<file path="src/rtl/uart_reg_pkg.sv">
// Shared types and constants for the UART byte-stream register bridge.
package uart_reg_pkg;

    typedef enum logic [1:0] {
        IDLE    = 2'd0,
        WR_DATA = 2'd1,
        RD_SEND = 2'd2
    } state_t;

    localparam int         CMD_WR_BIT = 7;
    localparam int         ADDR_W     = 7;
    localparam logic [7:0] FILL_BYTE  = 8'h55;

endpackage

</file>
<file path="src/rtl/uart_reg_bank.sv">
// Register storage with atomic commit, write strobes and the read-side source mux.
// Read-only registers ignore commits and read from the live status inputs.
module uart_reg_bank
    import uart_reg_pkg::*;
#(
    parameter int                              NUM_REGS  = 16,
    parameter int                              REG_BYTES = 4,
    parameter logic [NUM_REGS-1:0]             RO_MASK   = {NUM_REGS{1'b0}},
    parameter logic [NUM_REGS*REG_BYTES*8-1:0] RST_VAL   = {(NUM_REGS*REG_BYTES*8){1'b0}}
) (
    input  logic                              clk,
    input  logic                              rst,
    input  logic                              commit_en,
    input  logic [ADDR_W-1:0]                 commit_addr,
    input  logic [REG_BYTES*8-1:0]            commit_data,
    input  logic [ADDR_W-1:0]                 rd_addr,
    output logic [REG_BYTES*8-1:0]            rd_data,
    input  logic [NUM_REGS*REG_BYTES*8-1:0]   ro_d,
    output logic [NUM_REGS*REG_BYTES*8-1:0]   reg_q,
    output logic [NUM_REGS-1:0]               wr_stb
);

    localparam int W = REG_BYTES * 8;

    // Commit a full register value and pulse its strobe; out-of-range addresses match no slot.
    always_ff @(posedge clk or posedge rst) begin
        if (rst) begin
            reg_q  <= RST_VAL;
            wr_stb <= {NUM_REGS{1'b0}};
        end else begin
            wr_stb <= {NUM_REGS{1'b0}};
            for (int i = 0; i < NUM_REGS; i++) begin
                if (commit_en && (commit_addr == ADDR_W'(i)) && !RO_MASK[i]) begin
                    reg_q[i*W +: W] <= commit_data;
                    wr_stb[i]       <= 1'b1;
                end else begin
                    wr_stb[i] <= 1'b0;
                end
            end
        end
    end

    // Select the read source: live status for read-only slots, storage otherwise, fill when unmapped.
    always_comb begin
        rd_data = {REG_BYTES{FILL_BYTE}};
        for (int i = 0; i < NUM_REGS; i++) begin
            rd_data = (rd_addr == ADDR_W'(i)) ? (RO_MASK[i] ? ro_d[i*W +: W] : reg_q[i*W +: W])
                                               : rd_data;
        end
    end

endmodule

</file>
<file path="src/rtl/uart_reg_bridge.sv">
// Byte-stream command decoder: [cmd][data LSB..MSB] writes, [cmd] reads with a
// snapshotted multi-byte response under tx backpressure.
module uart_reg_bridge
    import uart_reg_pkg::*;
#(
    parameter int                              NUM_REGS  = 16,
    parameter int                              REG_BYTES = 4,
    parameter logic [NUM_REGS-1:0]             RO_MASK   = {NUM_REGS{1'b0}},
    parameter logic [NUM_REGS*REG_BYTES*8-1:0] RST_VAL   = {(NUM_REGS*REG_BYTES*8){1'b0}},
    parameter int                              TIMEOUT   = 960000
) (
    input  logic                              clk,
    input  logic                              rst,
    input  logic [7:0]                        rx_data,
    input  logic                              rx_valid,
    output logic [7:0]                        tx_data,
    output logic                              tx_valid,
    input  logic                              tx_ready,
    output logic [NUM_REGS*REG_BYTES*8-1:0]   reg_q,
    input  logic [NUM_REGS*REG_BYTES*8-1:0]   ro_d,
    output logic [NUM_REGS-1:0]               wr_stb,
    output logic [NUM_REGS-1:0]               rd_stb,
    output logic                              timeout_err,
    output logic                              rx_drop,
    output logic                              busy
);

    localparam int              W         = REG_BYTES * 8;
    localparam int              TMO_W     = $clog2(TIMEOUT);
    localparam logic [1:0]      LAST_BYTE = 2'(REG_BYTES - 1);
    localparam logic [TMO_W-1:0] TMO_LAST = TMO_W'(TIMEOUT - 1);

    state_t            state_r;
    logic [ADDR_W-1:0] addr_r;
    logic [1:0]        byte_cnt_r;
    logic [W-1:0]      shadow_r;
    logic [W-1:0]      snap_r;
    logic [TMO_W-1:0]  tmo_cnt_r;

    logic [ADDR_W-1:0] cmd_addr_s;
    logic [W-1:0]      rd_data_s;
    logic [W-1:0]      commit_data_s;
    logic [W-1:0]      snap_next_s;
    logic              commit_en_s;

    assign cmd_addr_s = rx_data[ADDR_W-1:0];
    assign busy       = (state_r != IDLE);

    // Merge the final byte into the shadow so the commit lands on the same edge as that byte.
    always_comb begin
        commit_data_s                           = shadow_r;
        commit_data_s[{byte_cnt_r, 3'b000} +: 8] = rx_data;
        commit_en_s = (state_r == WR_DATA) && rx_valid && (byte_cnt_r == LAST_BYTE);
        snap_next_s = snap_r >> 8;
    end

    uart_reg_bank #(
        .NUM_REGS (NUM_REGS),
        .REG_BYTES(REG_BYTES),
        .RO_MASK  (RO_MASK),
        .RST_VAL  (RST_VAL)
    ) u_bank (
        .clk        (clk),
        .rst        (rst),
        .commit_en  (commit_en_s),
        .commit_addr(addr_r),
        .commit_data(commit_data_s),
        .rd_addr    (cmd_addr_s),
        .rd_data    (rd_data_s),
        .ro_d       (ro_d),
        .reg_q      (reg_q),
        .wr_stb     (wr_stb)
    );

    // Command FSM with byte counting, inter-byte timeout and snapshot transmit.
    always_ff @(posedge clk or posedge rst) begin
        if (rst) begin
            state_r     <= IDLE;
            addr_r      <= {ADDR_W{1'b0}};
            byte_cnt_r  <= 2'd0;
            shadow_r    <= {W{1'b0}};
            snap_r      <= {W{1'b0}};
            tmo_cnt_r   <= {TMO_W{1'b0}};
            tx_data     <= 8'h00;
            tx_valid    <= 1'b0;
            rd_stb      <= {NUM_REGS{1'b0}};
            timeout_err <= 1'b0;
            rx_drop     <= 1'b0;
        end else begin
            rd_stb      <= {NUM_REGS{1'b0}};
            timeout_err <= 1'b0;
            rx_drop     <= 1'b0;
            case (state_r)
                IDLE: begin
                    if (rx_valid) begin
                        addr_r     <= cmd_addr_s;
                        byte_cnt_r <= 2'd0;
                        tmo_cnt_r  <= {TMO_W{1'b0}};
                        if (rx_data[CMD_WR_BIT]) begin
                            state_r  <= WR_DATA;
                            shadow_r <= {W{1'b0}};
                        end else begin
                            state_r  <= RD_SEND;
                            snap_r   <= rd_data_s;
                            tx_data  <= rd_data_s[7:0];
                            tx_valid <= 1'b1;
                            for (int i = 0; i < NUM_REGS; i++) begin
                                rd_stb[i] <= (cmd_addr_s == ADDR_W'(i));
                            end
                        end
                    end
                end
                WR_DATA: begin
                    if (rx_valid) begin
                        tmo_cnt_r <= {TMO_W{1'b0}};
                        if (byte_cnt_r == LAST_BYTE) begin
                            state_r  <= IDLE;
                            shadow_r <= {W{1'b0}};
                        end else begin
                            shadow_r[{byte_cnt_r, 3'b000} +: 8] <= rx_data;
                            byte_cnt_r <= byte_cnt_r + 2'd1;
                        end
                    end else if (tmo_cnt_r == TMO_LAST) begin
                        timeout_err <= 1'b1;
                        state_r     <= IDLE;
                        shadow_r    <= {W{1'b0}};
                        tmo_cnt_r   <= {TMO_W{1'b0}};
                    end else begin
                        tmo_cnt_r <= tmo_cnt_r + TMO_W'(1);
                    end
                end
                RD_SEND: begin
                    rx_drop <= rx_valid;
                    if (tx_valid && tx_ready) begin
                        if (byte_cnt_r == LAST_BYTE) begin
                            tx_valid <= 1'b0;
                            tx_data  <= 8'h00;
                            state_r  <= IDLE;
                        end else begin
                            byte_cnt_r <= byte_cnt_r + 2'd1;
                            snap_r     <= snap_next_s;
                            tx_data    <= snap_next_s[7:0];
                        end
                    end
                end
                default: begin
                    state_r  <= IDLE;
                    tx_valid <= 1'b0;
                end
            endcase
        end
    end

endmodule

</file>
<file path="config.mk">
export PLATFORM = ihp-sg13g2
export DESIGN_NAME = uart_reg_bridge
export DESIGN_NICKNAME = d
export VERILOG_FILES = /design/src/rtl/uart_reg_pkg.sv /design/src/rtl/uart_reg_bank.sv /design/src/rtl/uart_reg_bridge.sv
export SDC_FILE = /design/constraint.sdc
export NUM_CORES = 2
export LEC_CHECK = 0
export ABC_AREA = 1
export BUFFER_PORTS_ARGS = -buffer_cell sg13g2_buf_4
export CAP_MARGIN = 10
export CORE_MARGIN = 18
export CORE_UTILIZATION = 40
export CTS_CLUSTER_SIZE = 8
export DETAILED_ROUTE_END_ITERATION = 8
export GPL_ROUTABILITY_DRIVEN = 0
export HOLD_SLACK_MARGIN = 0.1
export PLACE_DENSITY = 0.64
export SKIP_LAST_GASP = 1
export SLEW_MARGIN = 15
export SYNTH_ARGS = -nofsm -noshare
export SYNTH_HDL_FRONTEND = slang
export SYNTH_SLANG_ARGS = --single-unit
</file>
<file path="constraint.sdc">
create_clock -name clk -period 30.4 [get_ports clk]
set_clock_uncertainty 0.15 [all_clocks]
set_input_delay 1.52 -clock clk [delete_from_list [all_inputs] [get_ports clk]]
set_output_delay 1.52 -clock clk [all_outputs]
set_load 0.02 [all_outputs]
</file>
==> run_results.csv <==
group,metric,value,unit
setup_path,cp.required,30.47,ns
route,drtPass1Iterations,7,
clock_tree,numCtsBuffers,98,
finish,diodes,0,
power_and_ir_drop,p_per_area,33.3,nW/um^2
clock_tree,htreeDepth,4,
route,wl_metal2,83300,microns
floorplanning,fp.dieH,403,microns
timing,slew_viol_final,0,
finish,synthToLayoutAreaGrowth,25.1,%
finish,final_cell_mix,"dfrbpq_1 (642), buf_4 (567), nand2_1 (523), nor2_1 (411), buf_1 (410)",
setup_path,endpoint_kind,"flip-flop",
route,metal3_length,88600,microns
global_route,grt_max_degree,17,
timing,drv_fanout,1,
timing,tightestPinTransition,0.909,ns
worst_hold_path,hp-class,"flip-flop to flip-flop",
setup_path,crit_top_cell,"nand2_1",
setup_path,r2r-end,"u_bank.reg_q[343]",
setup_path,worst_r2r_startpoint,"state_r[1]",
finish,final_cell_area,67500,sq um
route,vias,27294,
setup_path,rr_worst_depth,10,
floorplanning,ios,1080,
logic_synthesis,synth_area,54000,sq um
timing,relSlewSlack,0.637,
floorplanning,core,133000,sq um
clock_tree,cts_tree,"done",
logic_synthesis,ys_seq_area_frac,0.582,
floorplanning,initial_core_util,0.406,
clock_tree,cts_buffer_depth,3,
floorplanning,tap_cells,0,
setup_path,critPathLaunchType,"input port",
setup_path,cpPeakStageDelay,0.46,ns
worst_hold_path,hp-start,"shadow_r[26]",
clock_tree,post_cts_resized,0,
setup_path,critPathArrivalTime,4.05,ns
setup_path,endpoint,"tx_data[6]",
route,drc,0,
placement,io_buffer_count,567,
global_route,grt_overflow,0,
route,wirelength,182000,microns
clock_tree,root_buffer,"buf_16",
global_route,grt_pass1_wl,248000,microns
setup_path,critical_path.max_fanout,8,
power_and_ir_drop,power,0.00225,W
setup_path,cp_cell_sequence,"buf_4, inv_2, buf_1, nand3_1, nor2_2, buf_1, buf_1, nand2_1, nor2b_1, nand2_1, nand2_1, nand2_1, nand2_1, nand2_1, nand2_1, nand2_1, nand2_1, nand2_1, a21oi_1",
setup_path,crit_type,"input port to flip-flop",
timing,setup_violations,0,
clock_tree,path_clk_slew,0.03,ns
route,post_drt_wl_per_cell,44.4,microns
status,failed_checks,"max-fanout violations",
logic_synthesis,yosys_warnings,1,
timing,hold_viol,0,
logic_synthesis,yosysUniqueCellTypes,30,
setup_path,r2r_slack,27.65,ns
placement,dpl.cell_count,3982,
logic_synthesis,ys_seq_elements,642,
job,maxCapViolations,0,
timing,rsz0062_at_grt,"no",
finish,stdcell_count,4096,
logic_synthesis,synth_nets,3808,
timing,fin_crit,3.97,ns
floorplanning,die_area,163000,sq um
logic_synthesis,netlist_instances,3284,
route,drt-initial-drc-count,2153,
floorplanning,rows,96,
finish,final.fill_count,7467,
global_route,antenna_found_initial,0,
clock_tree,post_cts.repair.setup_buffers,0,
timing,fmax,252,MHz
placement,placed_cell_area,62400,sq um
clock_tree,clkLatencyLatePin,0.35,ns
timing,finalSetupTns,0,ns
power_and_ir_drop,peakVddDrop,0.940,mV
global_route,grt_pass1_vias,26295,
placement,hpwl,147000,microns
floorplanning,die_x,403,microns
global_route,grt_usage,0.141,
clock_tree,cts.sinks,642,
route,viasPerCell,6.66,
power_and_ir_drop,total_leakage_power,4590,nW
route,ant_nets,0,
setup_path,cp_slowest_cell,"nor2_2",
timing,timing.final.crit_share,0.131,
status,status,"complete, but fails checks",
route,dr_wl_metal4,9270,microns
clock_tree,cts-hold-fix-buffers,0,
finish,layout_commonest_cell,"dfrbpq_1",
finish,finalNetCount,4606,
finish,layout-drive-gt1-share,0.175,
logic_synthesis,syn_area_per_cell,16.4,sq um
setup_path,startpoint,"rx_data[3]",
[through the flow]
step / utilization / hold WS (ns) / setup WS [ns]
after floorplan: - / 0.107 / 17.76
after global placement: 0.469 / 0.115 / 26.06
after detailed placement: 0.469 / 0.117 / 26.07
after CTS: 0.507 / 0.125 / 26.48
after global routing: 0.507 / 0.132 / 26.28
final: 0.507 / 0.128 / 26.43
[registers in the layout (all words and copies together), names as in the netlist, 7 cells and up]
name	flops
u_bank.reg_q	512
shadow_r	32
snap_r	24
tmo_cnt_r	20
rd_stb	16
u_bank.wr_stb	16
tx_data	8
addr_r	7
[logic make-up (layout without fill, tap and decap cells)]
| logic type | after synthesis | count (layout) | synth area share |
|---|---|---|---|
| muxes | 73 | 73 | 0.0245 |
| AOI/OAI and AO/OA | 807 | 807 | 0.140 |
| DFF | 642 | 642 | 0.582 |
| buffers and inverters | 597 | 1409 | 0.0855 |
| and+or+nand+nor | 1165 | 1165 | 0.167 |
[layer usage]
layer   global-route usage  vias to the layer above  share of wire
Metal2               0.313                    13373           0.46
Metal3               0.247                     1035           0.49
Metal4             0.00720                       45          0.051
Metal1                   -                    12841              -
Metal5             0.00167                        -         0.0045
[area by class of cell]
class | instances | area [sq um] | area share
sequential | 642 | 31500 | 0.466
multi-input combinational | 2045 | 17900 | 0.266
timing repair buffer | 977 | 11200 | 0.166
clock buffer | 114 | 5170 | 0.0766
inverter | 318 | 1780 | 0.0263
[critical path, delay by kind of cell]
| family | cells | cell delay, ns |
|---|---|---|
| and+or+nand+nor | 13 | 1.61 |
| AOI/OAI and AO/OA | 1 | 0.06 |
| buffers and inverters | 5 | 0.85 |
[worst min-delay path by stage]
| stage | end | slack (ns) | depth (start not counted) |
|---|---|---|---|
| 2_1_floorplan | shadow_r[24] | 0.11 | 1 |
| 3_3_place_gp | shadow_r[24] | 0.11 | 1 |
| 3_5_place_dp | shadow_r[30] | 0.12 | 1 |
| 4_1_cts | shadow_r[30] | 0.13 | 1 |
| 5_1_grt | shadow_r[30] | 0.13 | 1 |
| 6_report | shadow_r[26] | 0.13 | 1 |
[report_power, final]
part,switching [W],internal [W],total [W]
clock,0.000273,0.000544,0.000821
sequential,0.0000156,0.00116,0.00117
combinational,0.000190,0.0000600,0.000250
total,0.000479,0.00176,0.00225
[cells in the mapped netlist]
cell type,n,area share
a21o_1,8,0.0019
buf_2,132,0.022
nand2_2,2,0.00040
o21ai_1,324,0.054
and4_1,2,0.00054
nand2b_1,1,0.00017
nand4_1,31,0.0063
inv_1,299,0.030
nor2_1,411,0.055
nor2b_1,41,0.0069
nand3_1,91,0.015
buf_8,9,0.0039
or4_1,1,0.00027
mux2_1,73,0.025
a22oi_1,77,0.015
inv_4,3,0.00060
buf_1,79,0.011
inv_2,16,0.0022
and3_1,3,0.00071
nor3_1,11,0.0018
dfrbpq_1,642,0.58
nand2_1,523,0.070
and2_1,21,0.0035
a21oi_1,383,0.064
nor4_1,14,0.0028
nor2_2,8,0.0016
nand2b_2,1,0.00027
nor3_2,4,0.0012
buf_4,59,0.016
a221oi_1,15,0.0040
No activity file was read; power rests on OpenSTA's default activity.
